===== config.mk =====
export PLATFORM = asap7
export DESIGN_NAME = com_bus_arbiter_flat
export DESIGN_NICKNAME = d
export VERILOG_FILES = /design/src/rtl/com_bus_arbiter_if.sv /design/src/rtl/com_bus_arbiter.sv /design/src/flat_wrapper.sv
export SDC_FILE = /design/constraint.sdc
export NUM_CORES = 1
export LEC_CHECK = 0
export ABC_AREA = 1
export BUFFER_PORTS_ARGS = -buffer_cell BUFx2_ASAP7_75t_R
export CAP_MARGIN = 5
export CELL_PAD_IN_SITES_DETAIL_PLACEMENT = 1
export CELL_PAD_IN_SITES_GLOBAL_PLACEMENT = 1
export CORE_MARGIN = 2.5
export CORE_UTILIZATION = 50
export CORNER = TC
export CTS_BUF_LIST = BUFx16f_ASAP7_75t_R
export DETAILED_ROUTE_END_ITERATION = 12
export PLACE_DENSITY = 0.9
export SLEW_MARGIN = 10
export SYNTH_ARGS = -nofsm -noshare
export SYNTH_HDL_FRONTEND = slang
export SYNTH_SLANG_ARGS = --single-unit

===== constraint.sdc =====
# times in ps, capacitances in fF
create_clock -name clk -period 1120 [get_ports clk]
set_input_delay 224 -clock clk [delete_from_list [all_inputs] [get_ports clk]]
set_output_delay 224 -clock clk [all_outputs]
set_load 0.5 [all_outputs]

===== src/rtl/com_bus_arbiter_if.sv =====
// com_bus_arbiter_if: common-bus request/grant bundle between requesters and the arbiter.
//   Requests: Com_Bus_Req_proc[7:0] (0-3 DL cores, 4-7 IL cores), Com_Bus_Req_snoop[3:0], Mem_snoop_req.
//   Grants:   Com_Bus_Gnt_proc[7:0], Com_Bus_Gnt_snoop[3:0], Mem_snoop_gnt, plus Bus_busy and Gnt_timeout.
//   master = requester side, slave = arbiter side.
interface com_bus_arbiter_if;
    logic [7:0] Com_Bus_Req_proc;
    logic [3:0] Com_Bus_Req_snoop;
    logic       Mem_snoop_req;
    logic [7:0] Com_Bus_Gnt_proc;
    logic [3:0] Com_Bus_Gnt_snoop;
    logic       Mem_snoop_gnt;
    logic       Bus_busy;
    logic       Gnt_timeout;
    modport master (
        output Com_Bus_Req_proc, Com_Bus_Req_snoop, Mem_snoop_req,
        input  Com_Bus_Gnt_proc, Com_Bus_Gnt_snoop, Mem_snoop_gnt, Bus_busy, Gnt_timeout
    );
    modport slave (
        input  Com_Bus_Req_proc, Com_Bus_Req_snoop, Mem_snoop_req,
        output Com_Bus_Gnt_proc, Com_Bus_Gnt_snoop, Mem_snoop_gnt, Bus_busy, Gnt_timeout
    );
endinterface


===== src/rtl/com_bus_arbiter.sv =====
// com_bus_arbiter: common-bus arbiter, memory > snoop (fixed, lowest index) > proc (round-robin), non-preemptive.
//   clk  : system clock, rising edge
//   RST  : asynchronous active-high reset
//   bus  : com_bus_arbiter_if.slave (requests in, registered grants/Bus_busy/Gnt_timeout out)
module com_bus_arbiter (
    input  logic              clk,
    input  logic              RST,
    com_bus_arbiter_if.slave  bus
);
    typedef enum logic [1:0] {IDLE, GNT_MEM, GNT_SNOOP, GNT_PROC} state_t;
    state_t     state_q;
    logic [2:0] rr_ptr_q;
    logic [2:0] idx_q;
    logic [7:0] gnt_proc_q;
    logic [3:0] gnt_snoop_q;
    logic       gnt_mem_q;
    logic       busy_q;
    logic       timeout_q;
    logic [7:0] hold_cnt_q;
    logic [7:0] hold_cnt_d;
    logic [1:0] snoop_idx;
    logic [2:0] proc_idx;
    logic       hold_req;
    // Scan downwards so the lowest index (snoop) / nearest offset from rr_ptr (proc) is assigned last and wins.
    always_comb begin
        snoop_idx = 2'd0;
        for (int k = 3; k >= 0; k--)
            if (bus.Com_Bus_Req_snoop[k]) snoop_idx = 2'(k);
        proc_idx = rr_ptr_q;
        for (int k = 7; k >= 0; k--)
            if (bus.Com_Bus_Req_proc[3'(rr_ptr_q + 3'(k))]) proc_idx = 3'(rr_ptr_q + 3'(k));
        hold_req = state_q == GNT_MEM   ? bus.Mem_snoop_req :
                   state_q == GNT_SNOOP ? bus.Com_Bus_Req_snoop[idx_q[1:0]] :
                   state_q == GNT_PROC  ? bus.Com_Bus_Req_proc[idx_q] : 1'b0;
        hold_cnt_d = hold_cnt_q + 8'(hold_cnt_q != 8'hff);
    end
    always_ff @(posedge clk or posedge RST) begin
        if (RST) begin
            state_q     <= IDLE;
            rr_ptr_q    <= '0;
            idx_q       <= '0;
            gnt_proc_q  <= '0;
            gnt_snoop_q <= '0;
            gnt_mem_q   <= 1'b0;
            busy_q      <= 1'b0;
            timeout_q   <= 1'b0;
            hold_cnt_q  <= '0;
        end else if (state_q == IDLE) begin
            hold_cnt_q <= '0;
            if (bus.Mem_snoop_req) begin
                state_q   <= GNT_MEM;
                gnt_mem_q <= 1'b1;
                busy_q    <= 1'b1;
            end else if (|bus.Com_Bus_Req_snoop) begin
                state_q     <= GNT_SNOOP;
                idx_q       <= {1'b0, snoop_idx};
                gnt_snoop_q <= 4'b0001 << snoop_idx;
                busy_q      <= 1'b1;
            end else if (|bus.Com_Bus_Req_proc) begin
                state_q    <= GNT_PROC;
                idx_q      <= proc_idx;
                gnt_proc_q <= 8'b0000_0001 << proc_idx;
                rr_ptr_q   <= proc_idx + 3'd1;
                busy_q     <= 1'b1;
            end
        end else if (hold_req) begin
            hold_cnt_q <= hold_cnt_d;
            // hold_cnt reaches 255 on this edge when it was 254; sticky until reset
            timeout_q  <= timeout_q | (hold_cnt_q >= 8'd254);
        end else begin
            state_q     <= IDLE;
            gnt_proc_q  <= '0;
            gnt_snoop_q <= '0;
            gnt_mem_q   <= 1'b0;
            busy_q      <= 1'b0;
        end
    end
    assign bus.Com_Bus_Gnt_proc  = gnt_proc_q;
    assign bus.Com_Bus_Gnt_snoop = gnt_snoop_q;
    assign bus.Mem_snoop_gnt     = gnt_mem_q;
    assign bus.Bus_busy          = busy_q;
    assign bus.Gnt_timeout       = timeout_q;
endmodule

===== src/flat_wrapper.sv =====
// flat-port wrapper written by rule: the top's interface ports become plain ports
module com_bus_arbiter_flat 
  (clk, RST, bus_Com_Bus_Req_proc, bus_Com_Bus_Req_snoop, bus_Mem_snoop_req, bus_Com_Bus_Gnt_proc, bus_Com_Bus_Gnt_snoop, bus_Mem_snoop_gnt, bus_Bus_busy, bus_Gnt_timeout);
  com_bus_arbiter_if bus_i ();
  input  logic clk;
  input  logic RST;
  input wire logic [$bits(bus_i.Com_Bus_Req_proc)-1:0] bus_Com_Bus_Req_proc;
  input wire logic [$bits(bus_i.Com_Bus_Req_snoop)-1:0] bus_Com_Bus_Req_snoop;
  input wire logic [$bits(bus_i.Mem_snoop_req)-1:0] bus_Mem_snoop_req;
  output wire logic [$bits(bus_i.Com_Bus_Gnt_proc)-1:0] bus_Com_Bus_Gnt_proc;
  output wire logic [$bits(bus_i.Com_Bus_Gnt_snoop)-1:0] bus_Com_Bus_Gnt_snoop;
  output wire logic [$bits(bus_i.Mem_snoop_gnt)-1:0] bus_Mem_snoop_gnt;
  output wire logic [$bits(bus_i.Bus_busy)-1:0] bus_Bus_busy;
  output wire logic [$bits(bus_i.Gnt_timeout)-1:0] bus_Gnt_timeout;
  assign bus_i.Com_Bus_Req_proc = bus_Com_Bus_Req_proc;
  assign bus_i.Com_Bus_Req_snoop = bus_Com_Bus_Req_snoop;
  assign bus_i.Mem_snoop_req = bus_Mem_snoop_req;
  assign bus_Com_Bus_Gnt_proc = bus_i.Com_Bus_Gnt_proc;
  assign bus_Com_Bus_Gnt_snoop = bus_i.Com_Bus_Gnt_snoop;
  assign bus_Mem_snoop_gnt = bus_i.Mem_snoop_gnt;
  assign bus_Bus_busy = bus_i.Bus_busy;
  assign bus_Gnt_timeout = bus_i.Gnt_timeout;
  com_bus_arbiter u_core (.clk(clk), .RST(RST), .bus(bus_i));
endmodule

==> flow_summary.ini, run 1 <==
[clocking]
cts_root_buf = BUFx16f
cts_resized = 0
holdBufCountCts = 0
clockBufferDepth = 2
clk_latency_ps = 40
cts.sinks = 31
worst_setup_hold_path_clk_slew_ps = 10
tritoncts = done
postCtsSetupRepairBufs = 0
cts_made_buffers = 5
h-tree-depth = 2

[layout]
syn_to_final_growth_pct = 17.0
utilization_pct = 61.9
layout_commonest_cell = INVx1
n_antenna_cell = 0
n_fill_cell = 593
nets = 405
stdcell_count = 453
fin_area_sq_um = 45.0
final_cell_mix = INVx1 (58), NOR2x1 (41), OAI21x1 (34), NAND2x1 (33)
drive_above_1_share_pct = 21.5

[placement]
dpl.hpwl_microns = 702
place.gp.congestion = 0.586
portBuffers = 29
pre_cts_ws_ps = 564
placedCellCount = 443
dpl-instance-area_sq_um = 42.9

[synthesis]
syn_area_sq_um = 38.5
synth-seq-cells = 31
yosysWarnings = 1
postSynth.asyncResetShare_pct = 100
yosysUniqueCellTypes = 30
yosysSeqAreaShare_pct = 30.5
netlist_instances = 328
postSynthAreaPerCell_sq_um = 0.117
synthFlopType = DFFASRHQNx1
yosys-top-cells-area = DFFASRHQNx1 (31%), OAI21x1 (10%), NOR2x1 (9.3%)
synth_top_area_cell = DFFASRHQNx1
netlist.area_leader.share_pct = 30.5

[global_routing]
grt_usage_pct = 5.72
globalRouteOverflowTotal = 0
grt_use_m4_pct = 2.46
grt_util_m3_pct = 11.7
grtUsagem2_pct = 12.2
grt_pass1_wl_microns = 1430
grt_max_degree = 32
busiest_layer = M2
grt_pass1_vias = 2891

[timing]
fin_tns_setup_ps = 0
maxSlewViolCount = 0
whs_ps = 59.7
fin_skew_ps = 2.45
worst_pin_slew_ps = 224
finalSetupViolations = 0
post-route-min-period_ps = 524
hold_viol = 0
setup_ws_ps = 596
fin_crit_sh_pct = 46.8
fmax_mhz = 1910
maxSlewHeadroom_pct = 30.0
rsz0062_at_grt = no

[min_path]
min_to = u_core.bus.Com_Bus_Gnt_proc[0]
hold_start = u_core.bus.Com_Bus_Gnt_proc[0]
hp-class = flip-flop to flip-flop
hold_depth = 1

[critical_path]
rr_endpoint = u_core.bus.Com_Bus_Gnt_proc[1]
worst-r2r-cell-count = 14
required_ps = 1137
crit_type = flip-flop to flip-flop
worstPathArrival_ps = 541
cp_max_fo = 23
cp-end-kind = flip-flop
rrSetupSlack_ps = 596
critPathLaunchType = flip-flop
reg2reg_from = u_core.rr_ptr_q[0]

[floorplan]
core_sq_um = 72.8
dieWidth_microns = 13.8
core.rowCount = 31
num_io_pins = 30
start_util_pct = 52.9
die_h_microns = 13.8
fp.dieArea_sq_um = 190

[job]
max-cap-violations = 0

[detailed_routing]
drt-initial-drc-count = 43
first_pass_iters = 4
wire_per_inst_microns = 1.97
wl_microns = 893
ant_nets = 0
drcViolationCount = 0
vias_per_cell = 6.40
vias = 2898

[power]
power.leakage_nw = 31.5
pwr_density_cell_nw_per_um2 = 7400
irDropWorstVdd_mv = 1.98
total_power_mw = 0.333

[status]
status = complete, no violations
[cell usage after synthesis (all sizes together), types with 2 or more instances]
cell / instances
AND2: 20
AND3: 9
AO21: 26
AOI21: 22
BUF: 6
DFFASRHQN: 31
INV: 59
NAND2: 34
NOR2: 43
NOR3: 2
OA21: 9
OAI21: 34
OAI22: 5
OR2: 4
OR3: 10
XOR2: 7
[kinds of logic after synthesis]
family	after synthesis	synth area share [%]
and+or+nand+nor	125	29.4
xor gates and xnor gates	8	3.37
AOI/OAI and AO/OA	98	27.8
DFF	31	30.5
buffers and inverters	65	8.79
other	1	0.114
[metal layers]
metal	part of all wire, %	wire [microns]	vias up
M7	0	0	-
M1	-	-	1142
M5	2.1	19	0
M6	0	0	0
M4	9.3	83	17
M3	51	455	129
M2	38	336	1610
[final cells by class]
cell class,instances,area (sq um),share of cell area [%]
Clock inverter,3,0.204,0.453
Clock buffer,5,1.60,3.56
Sequential cell,31,11.8,26.1
Tap cell,62,1.81,4.02
Timing Repair Buffer,31,2.41,5.34
Multi-Input combinational cell,231,23.3,51.7
Tie cell,31,1.36,3.01
Inverter,59,2.60,5.76
[how the worst max path moves through the flow]
stage	cells after the start	endpoint	startpoint	slack, ps
floorplan	14	u_core.bus.Com_Bus_Gnt_proc[2]	bus_Com_Bus_Req_proc[1]	622
global placement	15	u_core.bus.Com_Bus_Gnt_proc[2]	bus_Com_Bus_Req_proc[2]	570
detailed placement	15	u_core.bus.Com_Bus_Gnt_proc[3]	bus_Com_Bus_Req_proc[6]	564
CTS	14	u_core.bus.Com_Bus_Gnt_proc[1]	u_core.rr_ptr_q[0]	600
global route	14	u_core.bus.Com_Bus_Gnt_proc[1]	u_core.rr_ptr_q[0]	582
finish	14	u_core.bus.Com_Bus_Gnt_proc[1]	u_core.rr_ptr_q[0]	596
[report_power, final]
group | internal [mW] | switching (mW)
clock network | 0.0316 | 0.0155
registers | 0.0350 | 0.0154
logic | 0.0892 | 0.146
[state kept, by name (all words and copies together) (netlist names), 2 cells and up]
name and flops:
u_core.hold_cnt_q 8, u_core.idx_q 3, u_core.bus.Com_Bus_Gnt_proc 8, u_core.rr_ptr_q 3, u_core.state_q 2, u_core.bus.Com_Bus_Gnt_snoop 4
[critical path, cell delays in order, from the launching register on]
cell and delay (ps):
DFFASRHQNx1 143, INVx2 62, NAND2x1 28, NAND2x1 20
NAND2x1 18, AOI21x1 24, NOR2x1 29, NAND2x2 21
NOR2x2 13, AND2x2 24, OAI21x1 13, NAND2x1 14
AOI21x1 42, NAND2x1 28, OAI22x1 19
(Power assumes the default switching activity.)
==> run 2: changes to the inputs <==
- CORE_UTILIZATION: 50 -> 47
- PLACE_DENSITY: 0.9 -> 0.86
- clock period: 1120 -> 530 ps (I/O delays scaled with it)
==> flow_summary.ini, run 2 (same netlist as run 1, synthesis figures left out) <==
[critical_path]
cpPeakStageDelay_ps = 113
path_cells = INVx1 -> AOI21x1 -> OAI21x1 -> NAND2x1 -> NOR2x1 -> NAND2x1 -> AND2x2 -> OAI21x1 -> NAND2x1 -> AOI21x1 -> OR2x2 -> OAI21x1
critPathLaunchType = flip-flop
critPathTopFamily = simple AND/OR/NAND/NOR gates
cp_num_buf_inv = 1
cp-end-kind = flip-flop
cp_max_fo = 12
cpMaxStageDelayCell = DFFASRHQNx1
required_ps = 546
worstPathArrival_ps = 469
crit_type = flip-flop to flip-flop

[detailed_routing]
drcViolationCount = 0
vias_per_cell = 6.39
first_pass_iters = 4
wl_microns = 830
drt-initial-drc-count = 36
ant_nets = 0
vias = 2902
wire_per_inst_microns = 1.83

[power]
pwr_density_cell_nw_per_um2 = 15600
irDropWorstVdd_mv = 4.17
power.leakage_nw = 31.2
total_power_mw = 0.699

[global_routing]
grt_usage_pct = 5.28
busiest_layer = M2
globalRouteOverflowTotal = 0
grt_util_m3_pct = 10.3
grt_max_degree = 32
grt_pass1_vias = 2810
grtUsagem2_pct = 12.0
grt_use_m4_pct = 2.33
grt_pass1_wl_microns = 1370

[placement]
place.gp.congestion = 0.560
placedCellCount = 446
portBuffers = 29
dpl-instance-area_sq_um = 43.1
dpl.hpwl_microns = 672

[timing]
hold_viol = 0
maxSlewViolCount = 0
post-route-min-period_ps = 453
fin_crit_sh_pct = 85.4
fin_skew_ps = 2.56
maxSlewHeadroom_pct = 18.8
fin_tns_setup_ps = 0
fmax_mhz = 2210
worst_pin_slew_ps = 260
rsz0062_at_grt = no
finalSetupViolations = 0

[clocking]
postCtsSetupRepairBufs = 0
cts.sinks = 31
holdBufCountCts = 0
worst_setup_hold_path_clk_slew_ps = 10
clockBufferDepth = 2
h-tree-depth = 2
clk_latency_ps = 39
tritoncts = done
cts_made_buffers = 5
cts_root_buf = BUFx16f
cts_resized = 0

[status]
status = complete, no violations

[layout]
final_cell_mix = INVx1 (58), NOR2x1 (41), OAI21x1 (34), NAND2x1 (33)
layout_commonest_cell = INVx1
syn_to_final_growth_pct = 16.6
n_antenna_cell = 0
utilization_pct = 57.9
fin_area_sq_um = 44.9
nets = 404
drive_above_1_share_pct = 21.3
stdcell_count = 454

[floorplan]
core.rowCount = 32
core_sq_um = 77.4
start_util_pct = 49.7
dieWidth_microns = 14.0
die_h_microns = 14.0
num_io_pins = 30
fp.dieArea_sq_um = 197

[min_path]
hp-class = flip-flop to flip-flop

[job]
max-cap-violations = 0
==> run 2: changes by cell type in the layout (fill, tap and decap cells not counted), sizes merged <==
cell  delta
BUF      -1
==> run 2: area by class of cell <==
cell class                      instances  area (sq um)
Tap cell                               64          1.87
Multi-Input combinational cell        231          23.3
Tie cell                               31          1.36
Clock inverter                          3         0.204
Fill cell                             627          32.6
Clock buffer                            5          1.60
Sequential cell                        31          11.8
Timing Repair Buffer                   30          2.20
Inverter                               59          2.60
==> run 2: path summary, 6_finish.rpt <==
| path | end | depth (start not counted) | from | slack (ps) |
|---|---|---|---|---|
| max in group asynchronous | u_core.idx_q[0] | 2 | RST | 353 |
| setup reg to reg | u_core.bus.Com_Bus_Gnt_proc[6] | 12 | u_core.rr_ptr_q[1] | 77 |
| min in group asynchronous | u_core.bus.Bus_busy | 2 | RST | 134 |
| hold / removal | u_core.bus.Bus_busy | 1 | u_core.bus.Bus_busy | 59 |
| hold reg to reg | u_core.bus.Bus_busy | 1 | u_core.bus.Bus_busy | 59 |
| setup / recovery | u_core.bus.Com_Bus_Gnt_proc[6] | 12 | u_core.rr_ptr_q[1] | 77 |
==> run 2: power breakdown <==
group | leakage (nW) | internal [mW] | switching, mW
combinational | 23.7 | 0.188 | 0.314
sequential | 4.74 | 0.0741 | 0.0252
clock | 2.76 | 0.0668 | 0.0320
total | 31.2 | 0.329 | 0.371
==> run 2: worst register-to-register path: stages, from the launching register on <==
cell and delay [ps]:
DFFASRHQNx1 113, INVx1 63, AOI21x1 35, OAI21x1 20, NAND2x1 21, NOR2x1 17
NAND2x1 16, AND2x2 24, OAI21x1 10, NAND2x1 22, AOI21x1 36, OR2x2 41
OAI21x1 13
==> run 2: metrics by stage <==
step	setup WS (ps)	hold WS, ps
global route	57.9	61.1
floorplan	136	56.3
global placement	81.6	58.6
detailed placement	79.2	57.9
CTS	79.6	59.1
finish	77.5	58.8
==> run 2: layer usage <==
metal / routed length (microns) / vias up / share of wire [%]
M7: 0 / - / 0
M6: 0 / 0 / 0
M5: 13 / 0 / 1.6
M4: 83 / 18 / 10
M3: 400 / 139 / 48
M2: 332 / 1604 / 40
M1: - / 1141 / -
==> run 3: changes to the inputs <==
- ABC_AREA: 1 -> not set
- PLACE_DENSITY: 0.86 -> 0.85
==> flow_summary.ini, run 3 <==
[power]
p_sw_mw = 0.266
power.leakage_nw = 30.3
p_clk_share_pct = 16.4
pwr_density_cell_nw_per_um2 = 14000
intPower_mw = 0.337
comb_power_share_pct = 67.8
pwr-share-seq_pct = 15.8
irDropWorstVdd_mv = 3.19
swShare_pct = 44.1
total_power_mw = 0.603

[floorplan]
core_sq_um = 76.0
die_h_microns = 13.9
fp.dieArea_sq_um = 192
start_util_pct = 48.4
num_io_pins = 30
dieWidth_microns = 13.9
core.rowCount = 32

[synthesis]
yosysSeqAreaShare_pct = 31.9
netlist_instances = 291
yosysWarnings = 1
yosysUniqueCellTypes = 32
synth-seq-cells = 31
postSynthAreaPerCell_sq_um = 0.127
syn_area_sq_um = 36.8
synthFlopType = DFFASRHQNx1
postSynth.asyncResetShare_pct = 100
netlist.area_leader.share_pct = 31.9
synth_common_cells = INVx1 (42), DFFASRHQNx1 (31), NAND2x1 (25)
synth_top_area_cell = DFFASRHQNx1
yosys-top-cells-area = DFFASRHQNx1 (32%), OA211x2 (7.6%), NAND2x1 (5.9%)
yosysMostFrequentCell = INVx1

[critical_path]
cp-end-kind = flip-flop
worstPathArrival_ps = 502
reg2reg_from = u_core.rr_ptr_q[1]
rr_endpoint = u_core.rr_ptr_q[2]
crit_type = flip-flop to flip-flop
worst-r2r-cell-count = 10
required_ps = 564
rrSetupSlack_ps = 63
critPathLaunchType = flip-flop
crit_path_start = u_core.rr_ptr_q[1]
cp_max_fo = 24

[clocking]
cts_resized = 0
cts_root_buf = BUFx16f
clk_latency_ps = 40
cts_made_buffers = 5
cts.sinks = 31
holdBufCountCts = 0
worst_setup_hold_path_clk_slew_ps = 10
postCtsSetupRepairBufs = 0
clockBufferDepth = 2
tritoncts = done
h-tree-depth = 2

[layout]
final_cell_mix = INVx1 (42), DFFASRHQNx1 (31), TIEHIx1 (31), BUFx2 (29), NAND2x1 (25)
n_fill_cell = 582
drive_above_1_share_pct = 34.2
seq_area_sq_um = 11.8
layout_commonest_cell = INVx1
n_antenna_cell = 0
utilization_pct = 56.7
fin_area_sq_um = 43.1
syn_to_final_growth_pct = 17.0
multiInputGateArea_sq_um = 21.7
nets = 362

[status]
status = complete, no violations

[timing]
fin_crit_sh_pct = 88.2
post-route-min-period_ps = 467
whs_ps = 55.7
finalSetupViolations = 0
maxSlewHeadroom_pct = 66.3
rsz0062_at_grt = no
worst_pin_slew_ps = 108
fin_tns_setup_ps = 0
fmax_mhz = 2140
hold_viol = 0
fin_skew_ps = 2.64
maxSlewViolCount = 0

[global_routing]
grt_usage_pct = 5.14
grt_max_degree = 32
grt_pass1_vias = 2632
globalRouteOverflowTotal = 0
grt_pass1_wl_microns = 1310

[min_path]
hold_start = u_core.bus.Gnt_timeout
hold_depth = 1
min_to = u_core.bus.Gnt_timeout
hp-class = flip-flop to flip-flop

[detailed_routing]
vias_per_cell = 6.91
wire_per_inst_microns = 1.99
ant_nets = 0
first_pass_iters = 4
wl_microns = 821
vias = 2846
drcViolationCount = 0
drt-initial-drc-count = 45

[placement]
dpl.hpwl_microns = 641
dpl-instance-area_sq_um = 41.0
place.gp.congestion = 0.529
portBuffers = 29

[job]
max-cap-violations = 0
[run 3: how the worst max path moves through the flow]
stage	to	slack [ps]	cells past startpoint
after detailed placement	u_core.rr_ptr_q[2]	67	10
final	u_core.rr_ptr_q[2]	63	10
after global placement	u_core.rr_ptr_q[1]	72	10
after global routing	u_core.rr_ptr_q[2]	52	10
after floorplan	u_core.rr_ptr_q[2]	107	11
after CTS	u_core.rr_ptr_q[2]	67	10
[run 3: final cells by class]
class	instances	share of cell area, %
sequential	31	27.3
timing repair buffer	35	6.39
clock buffer	5	3.72
multi-input combinational	200	50.3
clock inverter	3	0.440
tie	31	3.15
inverter	43	4.40
tap	64	4.33
[run 3: kinds of logic after synthesis]
kind of cell              count (synthesis)  share of synthesized area [%]
buffers and inverters                    59                           9.11
xor gates and xnor gates                 13                           5.66
and+or+nand+nor                          96                           24.5
AOI/OAI and AO/OA                        91                           28.7
DFF                                      31                           31.9
other                                     1                          0.119
[run 3: per-stage QoR]
stage,std cells,setup slack (ps)
after floorplan,321,107
after global placement,402,72.0
after detailed placement,402,67.2
after CTS,410,67.0
after global routing,412,52.4
final,412,62.7
[run 3: power by group through the flow]
stage / combinational (mW) / clock, mW / sequential [mW]
floorplan: 0.382 / 0 / 0.0863
global placement: 0.404 / 0 / 0.0956
detailed placement: 0.407 / 0 / 0.0962
CTS: 0.409 / 0.0990 / 0.0956
global route: 0.428 / 0.102 / 0.0972
finish: 0.409 / 0.0987 / 0.0955
[run 3: routing by layer]
| metal | global-route usage (%) | routed length (microns) | share of wire [%] | vias to the layer above |
|---|---|---|---|---|
| M1 | - | - | - | 1094 |
| M3 | 10.8 | 413 | 50 | 129 |
| M5 | 1.20 | 20 | 2.4 | 0 |
| M6 | 0 | 0 | 0 | 0 |
| M7 | 0 | 0 | 0 | - |
| M4 | 1.89 | 72 | 8.8 | 24 |
| M2 | 10.9 | 315 | 38 | 1599 |
[run 3: worst max-delay path, cell delays in order (launching register included)]
cell and delay (ps):
DFFASRHQNx1 92, BUFx3 56, NAND2x1 16, OA211x2 40, OR3x1 40, OA211x2 43, OA21x2 18, OA21x2 25
OR3x1 52, OR3x1 36, OA211x2 37
